--- config.mk ---
export PLATFORM = ihp-sg13g2
export DESIGN_NAME = recorder_ingress_buffer
export DESIGN_NICKNAME = d
export VERILOG_FILES = /design/src/rtl/recorder_ingress_buffer.sv
export SDC_FILE = /design/constraint.sdc
export NUM_CORES = 1
export LEC_CHECK = 0
export ABC_AREA = 1
export BUFFER_PORTS_ARGS = -buffer_cell sg13g2_buf_2
export CORE_ASPECT_RATIO = 0.8
export CORE_UTILIZATION = 64
export DETAILED_ROUTE_END_ITERATION = 10
export GPL_TIMING_DRIVEN = 0
export HOLD_SLACK_MARGIN = 0.1
export PLACE_DENSITY = 0.87
export SYNTH_ARGS = -nofsm -noshare
export SYNTH_HDL_FRONTEND = slang
export SYNTH_SLANG_ARGS = --single-unit
--- constraint.sdc ---
create_clock -name clk -period 8.51 [get_ports clk]
set_clock_uncertainty 0.15 [all_clocks]
set_input_delay 0.851 -clock clk [delete_from_list [all_inputs] [get_ports clk]]
set_output_delay 0.851 -clock clk [all_outputs]
set_load 0.05 [all_outputs]
--- src/rtl/recorder_ingress_buffer.sv ---
// Ingress buffer for the memory recorder: captures strobed audio samples into a
// FIFO, bounds each take to a programmed length and streams samples downstream.
module recorder_ingress_buffer #(
  parameter int RECORD_BIT_WIDTH_P = 16,
  parameter int FIFO_DEPTH_P       = 16,
  parameter int COUNTER_WIDTH_P    = 32
) (
  input  logic                          clk,
  input  logic                          rst_n,
  input  logic [RECORD_BIT_WIDTH_P-1:0] smp_data,
  input  logic                          smp_valid,
  input  logic                          cr_record_start,
  input  logic                          cr_record_stop,
  input  logic [COUNTER_WIDTH_P-1:0]    cr_record_length,
  output logic [RECORD_BIT_WIDTH_P-1:0] ing_tdata,
  output logic                          ing_tvalid,
  input  logic                          ing_tready,
  output logic                          sr_busy,
  output logic [COUNTER_WIDTH_P-1:0]    sr_recorded_count,
  output logic [COUNTER_WIDTH_P-1:0]    sr_overflow_count,
  output logic                          irq_record_done,
  output logic [1:0]                    dbg_state
);

  localparam int AW = $clog2(FIFO_DEPTH_P);
  localparam logic [AW:0]                 PTR_ONE = 1;
  localparam logic [COUNTER_WIDTH_P-1:0]  CNT_ONE = 1;
  localparam logic [COUNTER_WIDTH_P-1:0]  CNT_MAX = '1;

  typedef enum logic [1:0] {
    IDLE   = 2'd0,
    RECORD = 2'd1,
    DRAIN  = 2'd2
  } state_t;

  state_t state, state_next;

  logic [RECORD_BIT_WIDTH_P-1:0] mem [FIFO_DEPTH_P];
  logic [AW:0]                   wr_ptr, rd_ptr;
  logic                          full, empty, push, pop;

  logic [COUNTER_WIDTH_P-1:0] length_q, recorded_q, overflow_q;
  logic                       clear_cnt, load_len, rec_inc, ovf_inc;
  logic                       irq_q, irq_next;

  // Stream handshake: a sample transfers on every cycle where ing_tvalid and
  // ing_tready are both high; ing_tvalid never drops and ing_tdata never changes
  // while a sample is offered and not yet accepted.
  assign empty      = (wr_ptr == rd_ptr);
  assign full       = (wr_ptr[AW] != rd_ptr[AW]) &&
                      (wr_ptr[AW-1:0] == rd_ptr[AW-1:0]);
  assign pop        = !empty && ing_tready;
  assign ing_tvalid = !empty;
  assign ing_tdata  = mem[rd_ptr[AW-1:0]];

  always_ff @(posedge clk or negedge rst_n) begin
    if (!rst_n) begin
      for (int i = 0; i < FIFO_DEPTH_P; i++) mem[i] <= '0;
    end else if (push) begin
      mem[wr_ptr[AW-1:0]] <= smp_data;
    end
  end

  always_ff @(posedge clk or negedge rst_n) begin
    if (!rst_n) begin
      wr_ptr <= '0;
      rd_ptr <= '0;
    end else begin
      if (push) wr_ptr <= wr_ptr + PTR_ONE;
      if (pop)  rd_ptr <= rd_ptr + PTR_ONE;
    end
  end

  always_ff @(posedge clk or negedge rst_n) begin
    if (!rst_n) state <= IDLE;
    else        state <= state_next;
  end

  // push is only raised when not full, so a same-cycle pop never rescues a strobe.
  always_comb begin
    state_next = state;
    push       = 1'b0;
    clear_cnt  = 1'b0;
    load_len   = 1'b0;
    rec_inc    = 1'b0;
    ovf_inc    = 1'b0;
    irq_next   = 1'b0;
    case (state)
      IDLE: begin
        if (cr_record_start) begin
          clear_cnt  = 1'b1;
          load_len   = 1'b1;
          state_next = (cr_record_length == '0) ? DRAIN : RECORD;
        end
      end
      RECORD: begin
        if (cr_record_stop) begin
          state_next = DRAIN;
        end else if (smp_valid) begin
          if (!full) begin
            push    = 1'b1;
            rec_inc = 1'b1;
            if ((recorded_q + CNT_ONE) == length_q) state_next = DRAIN;
          end else begin
            ovf_inc = 1'b1;
          end
        end
      end
      DRAIN: begin
        if (empty) begin
          irq_next   = 1'b1;
          state_next = IDLE;
        end
      end
      default: state_next = IDLE;
    endcase
  end

  always_ff @(posedge clk or negedge rst_n) begin
    if (!rst_n) begin
      length_q   <= '0;
      recorded_q <= '0;
      overflow_q <= '0;
    end else begin
      if (load_len) length_q <= cr_record_length;
      if (clear_cnt) begin
        recorded_q <= '0;
        overflow_q <= '0;
      end else begin
        if (rec_inc) recorded_q <= recorded_q + CNT_ONE;
        if (ovf_inc && (overflow_q != CNT_MAX)) overflow_q <= overflow_q + CNT_ONE;
      end
    end
  end

  always_ff @(posedge clk or negedge rst_n) begin
    if (!rst_n) irq_q <= 1'b0;
    else        irq_q <= irq_next;
  end

  assign sr_busy           = (state != IDLE);
  assign sr_recorded_count = recorded_q;
  assign sr_overflow_count = overflow_q;
  assign irq_record_done   = irq_q;
  assign dbg_state         = state;

endmodule

# Word level (Yosys, flattened, before mapping)
# Cells that the tools add are included.
# W data, S select, Z words.
[classes]
addsub = 4
bitwise_logic = 2
n_lt_le_gt_ge = 3
mux = 30
n_eq_ne = 12
reduce_logical = 11
[op_table]
columns = ["op", "count"]
rows = [
  ["$bwmux W256", 1],
  ["$mux W32", 4],
  ["$add A32 B1 Y32 const B", 2],
  ["$bmux W16 S4", 1],
  ["$demux W16 S4", 1],
  ["$mux W16", 3],
  ["$eq A32 B32 Y1", 1],
  ["$logic_not A32 Y1", 1],
  ["$ne A32 B32 Y1 const B", 1],
  ["$mux W2", 7],
  ["$mux W1", 12],
  ["$add A5 B1 Y5 const B", 2],
  ["$ge A5 B5 Y1 const B", 2],
  ["$not A4 Y5", 2],
  ["$ne A3 B3 Y1 const B", 3],
  ["$pmux W2 S3", 1],
  ["$reduce_bool A2 Y1", 3],
  ["$eq A5 B5 Y1", 1],
  ["$lt A5 B1 Y1 const B", 1],
  ["$reduce_and A5 Y1", 1],
  ["$eq A4 B4 Y1", 1],
  ["$logic_and A1 B1 Y1", 4],
  ["$ne A2 B2 Y1 const B", 2],
  ["$eq A2 B1 Y1 const B", 1],
  ["4 further kinds", 4],
]
[totals]
output_inout_bits = 85
input_bits = 54
reg_bits = 365
elab_cells = 85

# Longest topological paths before layout
# Gate-level depths: netlist of the first run.
[logic_depth]
depth_word = 9
depth_mapped = 38
ltp_nobuf = 33

# Worst setup path after synthesis of the first run
# OpenSTA, ideal clock, no wires.
[synth_path]
path_kind = "reg2reg"
start = "register overflow_q[0] (netlist: sr_overflow_count[0])"
end = "register overflow_q[24] (netlist: sr_overflow_count[24])"
n_path_buf = 5
setup_time_ns = 0.127
setup_slack_ns = 5.241
arrival_time_ns = 2.991
period_less_slack_ns = 3.269
stages_incl_launch_ff = 38
required_ns = 8.233
path_cell_list = "dfrbpq_1 -> buf_8 -> nand3_1 -> nor2b_2 -> nand2_2 -> nor2b_2 -> nand2_2 -> nor2b_2 -> nand2_2 -> nor2b_2 -> nand2_2 -> nor2b_2 -> nand2_2 -> nor2b_2 -> nand2_2 -> nor2b_2 -> nand2_2 -> nor2b_2 -> [2 not listed] -> nand2_2 -> nor2_2 -> nand2_2 -> nor2b_2 -> nand2_2 -> nor2b_2 -> nand2_2 -> nor2b_2 -> nand2_2 -> nor2_2 -> nand2b_2 -> buf_8 -> nand2_2 -> buf_8 -> nand2_2 -> buf_8 -> buf_16 -> o21ai_1"
[synth_via]
elab_chain_len = 3
elab_cells_between_ends = 6
cone_classes = "add/sub: 1; eq/ne: 1; mux: 2; reduce/logical: 2"
[synth_lines]
columns = ["element", "line_no", "source"]
rows = [
  ["start: declaration", "42", "logic [COUNTER_WIDTH_P-1:0] length_q, recorded_q, overflow_q;"],
  ["start signal: assignment", "131", "if (ovf_inc && (overflow_q != CNT_MAX)) overflow_q <= overflow_q + CNT_ONE;"],
  ["$add A32 B1 Y32 / $ne A32 B32 Y1 (equally long branches)", "131", ""],
  ["$mux W32 / $logic_and A1 B1 Y1 (equally long branches)", "131", ""],
  ["$mux W32 / $reduce_bool A2 Y1 (equally long branches)", "n/a", ""],
]
# Several ways; a longest one is shown, not always the timed one. The select of a mux whose other input is x is not followed.
# A chain may end at the register's enable or synchronous reset.

# Final worst setup path of the first run
[layout_path]
start = "register overflow_q[0] (netlist: sr_overflow_count[0])"
end = "register overflow_q[21] (netlist: sr_overflow_count[21])"
# The elaborated chain is that of the path after synthesis.

==> results.json, run 1 <==
{
  "antenna_found_initial": 0,
  "cp_max_fo": 8,
  "dp_slack_ps": 4610,
  "cp_top_family": "simple AND/OR/NAND/NOR gates",
  "cts_hold_buf": 0,
  "cts-buffers-inserted": 55,
  "num_rows": 53,
  "relSlewSlack": 0.840,
  "die_area_mm2": 0.0681,
  "fp.dieW_um": 287,
  "power.share.combinational": 0.265,
  "portBuffers": 138,
  "synth_cell_type_count": 28,
  "fill_cells": 2091,
  "io_pins": 139,
  "chipHeight_um": 237,
  "clockRootBuffer": "buf_8",
  "crit_top_cell": "nand2_2",
  "p_switching_mw": 1.79,
  "setup_viol": 0,
  "yosys.area.top_type": "dfrbpq_1",
  "cp_num_buf_inv": 7,
  "cts_tree": "done",
  "drive_gt1_frac": 0.107,
  "swShare": 0.291,
  "vias": 17600,
  "rrSetupSlack_ps": 4540,
  "nWellTaps": 0,
  "post-route-period-util": 0.466,
  "cts_resized": 0,
  "synth_seq_area_share": 0.548,
  "wl_per_cell_um": 35.8,
  "vias_per_cell": 7.15,
  "vdd_drop_max_mv": 3.01,
  "status": "finished, final reports clean",
  "grt_first_pass_wirelength_mm": 130,
  "coreArea_mm2": 0.0505,
  "p_per_area_mw_per_mm2": 163,
  "grtUsageTotal": 0.167,
  "tightest_slew_ps": 401,
  "wl_mm": 87.8,
  "hold_path_class": "flip-flop to flip-flop",
  "synthCells": 2066,
  "wl_metal4_mm": 9.43,
  "synth.most_common_cell": "nand2_1",
  "wl_metal3_mm": 38.8,
  "first_global_vias": 16800,
  "htreeDepth": 3,
  "ys_seq_elements": 365,
  "seq_area_mm2": 0.0179,
  "drtPass1Iterations": 5,
  "syn_area_mm2": 0.0326,
  "ys_top_cells_by_count": "nand2_1 (462), dfrbpq_1 (365), o21ai_1 (350)",
  "initial_utilization": 0.646,
  "ctsLongestPathBuffers": 3,
  "clk_pin_slew_worst_paths_ps": 30,
  "num-nets-final": 2509,
  "cts.sinks": 365,
  "synth_top_area_share": 0.548,
  "maxSlewViolCount": 0,
  "p_clk_frac": 0.227,
  "syn_nets": 2120,
  "critPathKind": "flip-flop to flip-flop",
  "leakagePower_nw": 1060,
  "rsz0062_at_grt": "no",
  "multiInputGateArea_mm2": 0.0127,
  "drt.antenna.violating_nets": 0,
  "drv_fanout": 0,
  "ys_warn_count": 1,
  "required_ps": 8550,
  "ys_dominant_reg_cell": "dfrbpq_1",
  "period_minus_slack_ps": 3970,
  "finalHoldViolCount": 0,
  "drv_cap": 0,
  "routabilityCongestion": 0.482,
  "crit_path_start_kind": "flip-flop",
  "syn_area_per_cell_um2": 15.8,
  "end_kind": "flip-flop",
  "area_growth_pct": 15.6,
  "pwr-share-seq": 0.507,
  "drt_iter0_markers": 1919,
  "p_int_mw": 4.37,
  "cp.arrival_ps": 4000,
  "total_power_mw": 6.16,
  "grt_max_degree": 9,
  "drcViolationCount": 0,
  "slowest_stage": "dfrbpq_1",
  "synth_area_leaders": "dfrbpq_1 (55%), nand2_1 (10%), o21ai_1 (9.7%)",
  "max_freq_mhz": 252,
  "drt-metal2-wl_mm": 38.1,
  "cp_slowest_stage_delay_ps": 200,
  "tns_ps": 0,
  "num_antenna_cells": 0,
  "grt_overflow_total": 0,
  "setup_slack_ps": 4540,
  "clock_latency_ps": 330,
  "postCtsSetupBuffers": 0,
  "dp_hpwl_mm": 68.4
}
==> final timing paths <==
kind | start | end | cells after the start
setup / recovery | sr_overflow_count[0]$_DFFE_PN0P_ | sr_overflow_count[21]$_DFFE_PN0P_ | 39
hold / removal | mem[184]$_DFFE_PN0P_ | mem[184]$_DFFE_PN0P_ | 2
setup reg to reg | sr_overflow_count[0]$_DFFE_PN0P_ | sr_overflow_count[21]$_DFFE_PN0P_ | 39
hold reg to reg | mem[184]$_DFFE_PN0P_ | mem[184]$_DFFE_PN0P_ | 2
max in group asynchronous | rst_n | mem[86]$_DFFE_PN0P_ | 5
min in group asynchronous | rst_n | mem[248]$_DFFE_PN0P_ | 3
==> worst register-to-register path: cells and delay by family (launching register included) <==
kind,cells,stage delay [ps]
buffers and inverters,7,860
DFF,1,200
and+or+nand+nor,31,2470
AOI/OAI and AO/OA,1,130
==> power by group through the flow <==
stage	Sequential, mW	Combinational, mW	Clock [mW]
after floorplan	3.09	0.937	0
after global placement	3.15	1.39	0
after detailed placement	3.13	1.55	0
after CTS	3.12	1.57	1.38
after global routing	3.15	1.73	1.44
final	3.12	1.63	1.40
==> logic make-up after synthesis <==
logic type	synth area share
xor gates and xnor gates	0.0187
buffers and inverters	0.0625
and+or+nand+nor	0.226
AOI/OAI and AO/OA	0.133
muxes	0.0122
DFF	0.548
==> layer usage <==
| metal | part of all wire | track usage | vias up |
|---|---|---|---|
| Metal1 | - | - | 7934 |
| Metal2 | 0.43 | 0.388 | 8252 |
| Metal3 | 0.44 | 0.268 | 1277 |
| Metal4 | 0.11 | 0.0205 | 108 |
| Metal5 | 0.017 | 0.00587 | - |
==> cell type report <==
type / instances / share of cell area
sequential: 365 / 0.475
multi-input combinational: 1424 / 0.337
timing repair buffer: 332 / 0.0706
buffer: 181 / 0.0402
inverter: 96 / 0.0139
clock buffer: 58 / 0.0640
==> state kept, by name (all words and copies together) (netlist names) <==
signal and flops:
length_q 32, mem 256, dbg_state 2, wr_ptr 5
irq_record_done 1, rd_ptr 5, sr_recorded_count 32, sr_overflow_count 32
==> per-stage QoR <==
step            util  instances  hold WS [ps]  area, µm²
6_report       0.746       2456           136      37700
5_1_grt        0.746       2456           149      37700
4_1_cts        0.746       2456           137      37700
3_5_place_dp   0.699       2398           129      35300
3_3_place_gp   0.671       2204           126      33900
2_1_floorplan      -       2066           116      32600
==> placed cells by master, fill, tap and decap left out <==
cell type,synthesis,final
nand2_1,462,462
dfrbpq_1,365,365
buf_1,165,359
o21ai_1,350,350
buf_2,4,142
nand3_1,140,140
nor2_1,97,97
inv_1,96,96
nand2b_1,78,78
a21oi_1,63,63
buf_16,2,50
nor3_1,39,39
nand2_2,34,34
a221oi_1,27,27
xnor2_1,25,25
mux2_1,22,22
a22oi_1,17,17
xor2_1,17,17
buf_8,5,15
nand4_1,14,14
nor2b_2,11,11
nor4_1,9,9
nor2b_1,8,8
buf_4,5,5
nand3b_1,5,5
nor2_2,4,4
nor3_2,1,1
nand2b_2,1,1
Note: power is estimated with default switching activity, not from simulation.
==> run 2, diff against run 1 <==
--- a/config.mk
+++ b/config.mk
@@ -8,11 +8,11 @@
 export ABC_AREA = 1
 export BUFFER_PORTS_ARGS = -buffer_cell sg13g2_buf_2
 export CORE_ASPECT_RATIO = 0.8
-export CORE_UTILIZATION = 64
+export CORE_UTILIZATION = 60
 export DETAILED_ROUTE_END_ITERATION = 10
 export GPL_TIMING_DRIVEN = 0
 export HOLD_SLACK_MARGIN = 0.1
-export PLACE_DENSITY = 0.87
+export PLACE_DENSITY = 0.82
 export SYNTH_ARGS = -nofsm -noshare
 export SYNTH_HDL_FRONTEND = slang
 export SYNTH_SLANG_ARGS = --single-unit
==> constraint.sdc (replaced) <==
create_clock -name clk -period 3.7 [get_ports clk]
set_clock_uncertainty 0.15 [all_clocks]
set_input_delay 0.37 -clock clk [delete_from_list [all_inputs] [get_ports clk]]
set_output_delay 0.37 -clock clk [all_outputs]
set_load 0.05 [all_outputs]
==> results.json, run 2 (synthesis gave the netlist of run 1 again) <==
{
  "clock_latency_ps": 330,
  "status": "finished, final reports clean",
  "period_minus_slack_ps": 3520,
  "setup_viol": 0,
  "drcViolationCount": 0,
  "final_cell_mix": "nand2_1 (461), buf_1 (388), dfrbpq_1 (363)",
  "setup_slack_ps": 184,
  "num-nets-final": 2573,
  "cts.sinks": 365,
  "fill_cells": 2338,
  "maxSlewViolCount": 0,
  "slowest_stage": "nand4_1",
  "num_rows": 54,
  "dp_slack_ps": -176,
  "dp_hpwl_mm": 67.6,
  "cp_top_family": "simple AND/OR/NAND/NOR gates",
  "num_antenna_cells": 0,
  "critPathKind": "flip-flop to flip-flop",
  "htreeDepth": 3,
  "crit_path_start_kind": "flip-flop",
  "cp_num_buf_inv": 4,
  "portBuffers": 138,
  "tns_ps": 0,
  "vias_per_cell": 7.00,
  "drive_gt1_frac": 0.108,
  "multiInputGateArea_mm2": 0.0127,
  "drtPass1Iterations": 5,
  "drv_fanout": 0,
  "cp_max_fo": 6,
  "leakagePower_nw": 1180,
  "cts_tree": "done",
  "required_ps": 3750,
  "vdd_drop_max_mv": 13.6,
  "clk_pin_slew_worst_paths_ps": 30,
  "p_per_area_mw_per_mm2": 369,
  "ctsLongestPathBuffers": 3,
  "cp.arrival_ps": 3560,
  "antenna_found_initial": 0,
  "vias": 17600,
  "end_kind": "flip-flop",
  "seq_area_mm2": 0.0179,
  "routabilityCongestion": 0.500,
  "relSlewSlack": 0.846,
  "cp_slowest_stage_delay_ps": 240,
  "nWellTaps": 0,
  "die_area_mm2": 0.0720,
  "io_pins": 139,
  "clockRootBuffer": "buf_8",
  "drt.antenna.violating_nets": 0,
  "drt_iter0_markers": 1682,
  "post-route-period-util": 0.950,
  "total_power_mw": 14.2,
  "largest_reg_flops": 256,
  "initial_utilization": 0.614,
  "fin_hold_ws_ps": 136,
  "grt_overflow_total": 0,
  "area_growth_pct": 18.0,
  "finalHoldViolCount": 0,
  "crit_top_cell": "nand2_1",
  "tightest_slew_ps": 386,
  "top_register": "mem",
  "coreArea_mm2": 0.0531,
  "grtUsageTotal": 0.158,
  "chipHeight_um": 244,
  "grt_first_pass_wirelength_mm": 129,
  "hold_path_class": "flip-flop to flip-flop",
  "wl_per_cell_um": 35.3,
  "wl_mm": 88.9,
  "max_freq_mhz": 284,
  "cts-buffers-inserted": 55,
  "first_global_vias": 16800,
  "mostFrequentLayoutCell": "nand2_1",
  "fp.dieW_um": 296,
  "drv_cap": 0,
  "grt_max_degree": 9
}
[run 2: area by class of cell]
cell class	count	area share
timing repair buffer	396	0.0895
buffer	181	0.0394
multi-input combinational	1424	0.330
inverter	96	0.0136
sequential	365	0.465
clock buffer	58	0.0627
[run 2: worst reg2reg max path, delay by kind of cell (launching register included)]
family / cells / stage delay [ps]
and+or+nand+nor: 21 / 2380
buffers and inverters: 4 / 500
DFF: 1 / 220
xor gates and xnor gates: 1 / 130
[run 2: timing repair]
item | CTS | global route
gates cloned | 0 | 0
pin swaps | 0 | 8
endpoints found under the hold margin | 32 | 0
resized for setup | 4 | 8
hold buffers | 32 | 0
setup buffers | 1 | 30
setup endpoints to repair | 16 | 28
[run 2: routing by layer]
metal / up-vias / GRT usage / wire [µm]
Metal1: 8062 / - / -
Metal2: 8278 / 0.368 / 38400
Metal3: 1220 / 0.256 / 40100
Metal4: 77 / 0.0191 / 9260
Metal5: - / 0.00307 / 1070
[run 2: power by group]
group | switching, mW | internal [mW]
Combinational | 2.56 | 1.21
Clock | 1.16 | 2.07
Sequential | 0.390 | 6.79
Total | 4.11 | 10.1
[run 2: final timing paths]
path	startpoint	slack [ps]	endpoint	depth (start not counted)
setup / recovery	sr_recorded_count[0]$_DFFE_PN0P_	180	dbg_state[0]$_DFFE_PN0P_	26
hold reg to reg	mem[189]$_DFFE_PN0P_	140	mem[189]$_DFFE_PN0P_	2
min in group asynchronous	rst_n	600	sr_recorded_count[26]$_DFFE_PN0P_	3
setup reg to reg	sr_recorded_count[0]$_DFFE_PN0P_	180	dbg_state[0]$_DFFE_PN0P_	26
hold / removal	mem[189]$_DFFE_PN0P_	140	mem[189]$_DFFE_PN0P_	2
max in group asynchronous	rst_n	2050	mem[41]$_DFFE_PN0P_	6
[run 2: metrics by stage]
| stage | utilization | instances | area, µm² |
|---|---|---|---|
| after detailed placement | 0.664 | 2399 | 35300 |
| after global placement | 0.638 | 2204 | 33900 |
| after global routing | 0.725 | 2520 | 38500 |
| final | 0.725 | 2520 | 38500 |
| after CTS | 0.720 | 2490 | 38200 |
| after floorplan | - | 2066 | 32600 |
==> run 3, diff against run 2 <==
--- a/config.mk
+++ b/config.mk
@@ -8,11 +8,11 @@
 export ABC_AREA = 1
 export BUFFER_PORTS_ARGS = -buffer_cell sg13g2_buf_2
 export CORE_ASPECT_RATIO = 0.8
-export CORE_UTILIZATION = 60
+export CORE_UTILIZATION = 55
 export DETAILED_ROUTE_END_ITERATION = 10
 export GPL_TIMING_DRIVEN = 0
 export HOLD_SLACK_MARGIN = 0.1
-export PLACE_DENSITY = 0.82
+export PLACE_DENSITY = 0.76
 export SYNTH_ARGS = -nofsm -noshare
 export SYNTH_HDL_FRONTEND = slang
 export SYNTH_SLANG_ARGS = --single-unit
==> results.json, run 3 (synthesis gave the netlist of run 1 again) <==
{
  "status": "finished, final reports clean",
  "htreeDepth": 3,
  "hold_path_class": "flip-flop to flip-flop",
  "design_area_mm2": 0.0389,
  "p_per_area_mw_per_mm2": 365,
  "drive_gt1_frac": 0.107,
  "tightest_slew_ps": 384,
  "num_rows": 57,
  "top_register": "mem",
  "wl_metal3_mm": 41.5,
  "dpl_cell_area_mm2": 0.0353,
  "drcViolationCount": 0,
  "cts_tree": "done",
  "drt-metal2-wl_mm": 39.1,
  "wl_per_cell_um": 34.8,
  "relSlewSlack": 0.847,
  "maxSlewViolCount": 0,
  "min_path_cells": 2,
  "final_cell_mix": "nand2_1 (461), buf_1 (434), dfrbpq_1 (363)",
  "grt_overflow_total": 0,
  "cp.arrival_ps": 3740,
  "required_ps": 3760,
  "max_freq_mhz": 271,
  "nWellTaps": 0,
  "wl_mm": 89.3,
  "cts-buffers-inserted": 55,
  "rrSetupSlack_ps": 20,
  "drt.antenna.violating_nets": 0,
  "r2r_start": "sr_overflow_count[1]$_DFFE_PN0P_",
  "clk_pin_slew_worst_paths_ps": 30,
  "portBuffers": 138,
  "layout.cells.non_filler": 2566,
  "cts.sinks": 365,
  "dp_cells": 2401,
  "first_global_vias": 16900,
  "leakagePower_nw": 1480,
  "chipHeight_um": 253,
  "area_growth_pct": 19.2,
  "drv_fanout": 0,
  "min_to": "mem[26]$_DFFE_PN0P_",
  "routabilityCongestion": 0.487,
  "num-nets-final": 2619,
  "antenna_found_initial": 0,
  "reg2reg_depth": 43,
  "num_antenna_cells": 0,
  "end_kind": "flip-flop",
  "coreArea_mm2": 0.0585,
  "largest_reg_flops": 256,
  "period_minus_slack_ps": 3680,
  "ctsLongestPathBuffers": 3,
  "die_area_mm2": 0.0777,
  "slowest_stage": "dfrbpq_2",
  "io_pins": 139,
  "wl_metal4_mm": 7.80,
  "grt_max_degree": 9,
  "grt_first_pass_wirelength_mm": 130,
  "finalHoldViolCount": 0,
  "dp_hpwl_mm": 68.5,
  "vias": 17500,
  "cp_slowest_stage_delay_ps": 190,
  "post-route-period-util": 0.996,
  "mostFrequentLayoutCell": "nand2_1",
  "reg2reg_to": "sr_overflow_count[25]$_DFFE_PN0P_",
  "critPathKind": "flip-flop to flip-flop",
  "total_power_mw": 14.2,
  "min_from": "mem[26]$_DFFE_PN0P_",
  "drt_iter0_markers": 1516,
  "fp.dieW_um": 307,
  "clockRootBuffer": "buf_8",
  "setup_slack_ps": 15.2,
  "vias_per_cell": 6.84,
  "drtPass1Iterations": 5,
  "cp_max_fo": 4,
  "crit_path_start_kind": "flip-flop",
  "initial_utilization": 0.557,
  "dp_slack_ps": -212,
  "drv_cap": 0,
  "grtUsageTotal": 0.146,
  "crit_top_cell": "buf_1",
  "clock_latency_ps": 340,
  "setup_viol": 0,
  "vdd_drop_max_mv": 6.45
}
-- run 3: what timing repair did --
action,in CTS,in global routing
gates resized for setup,4,12
setup buffers,1,75
hold buffers,32,0
hold endpoints to repair,32,0
pin swaps,0,10
setup endpoints to repair,18,28
-- run 3: cell type report --
type / count / area, µm²
Clock buffer: 58 / 2410
Buffer: 181 / 1520
Inverter: 96 / 523
Sequential cell: 365 / 17900
Timing Repair Buffer: 442 / 3790
Multi-Input combinational cell: 1424 / 12700
Fill cell: 2836 / 19700
-- run 3: how the worst max path moves through the flow --
stage,endpoint,startpoint,cells after the start
final,sr_overflow_count[25]$_DFFE_PN0P_,sr_overflow_count[1]$_DFFE_PN0P_,43
after global routing,sr_overflow_count[25]$_DFFE_PN0P_,sr_overflow_count[1]$_DFFE_PN0P_,43
after CTS,sr_overflow_count[19]$_DFFE_PN0P_,sr_overflow_count[0]$_DFFE_PN0P_,39
after detailed placement,sr_overflow_count[19]$_DFFE_PN0P_,sr_overflow_count[0]$_DFFE_PN0P_,39
after global placement,sr_recorded_count[14]$_DFFE_PN0P_,rst_n,1
after floorplan,sr_overflow_count[24]$_DFFE_PN0P_,sr_overflow_count[0]$_DFFE_PN0P_,37
-- run 3: metal layers --
metal,track usage,share of wire,up-vias
Metal1,-,-,8171
Metal2,0.326,0.44,8274
Metal3,0.249,0.46,1037
Metal4,0.0120,0.087,64
Metal5,0.00266,0.011,-
-- run 3: where the power goes --
group	switching, mW	internal (mW)	total [mW]
clock network	1.17	2.07	3.24
registers	0.379	6.79	7.17
logic	2.54	1.21	3.75
-- run 3: critical path: cells and delay by family (launching register included) --
kind	cells	cell delay, ps
buf+inv	16	1230
flops	1	190
simple gates	27	2010
-- run 3: metrics by stage --
step / util / hold WS (ps) / TNS [ps]
finish: 0.664 / 138 / 0
CTS: 0.653 / 130 / 0
global placement: 0.578 / 126 / -502340
global route: 0.664 / 129 / -1500
floorplan: - / 116 / 0
detailed placement: 0.603 / 127 / -2700
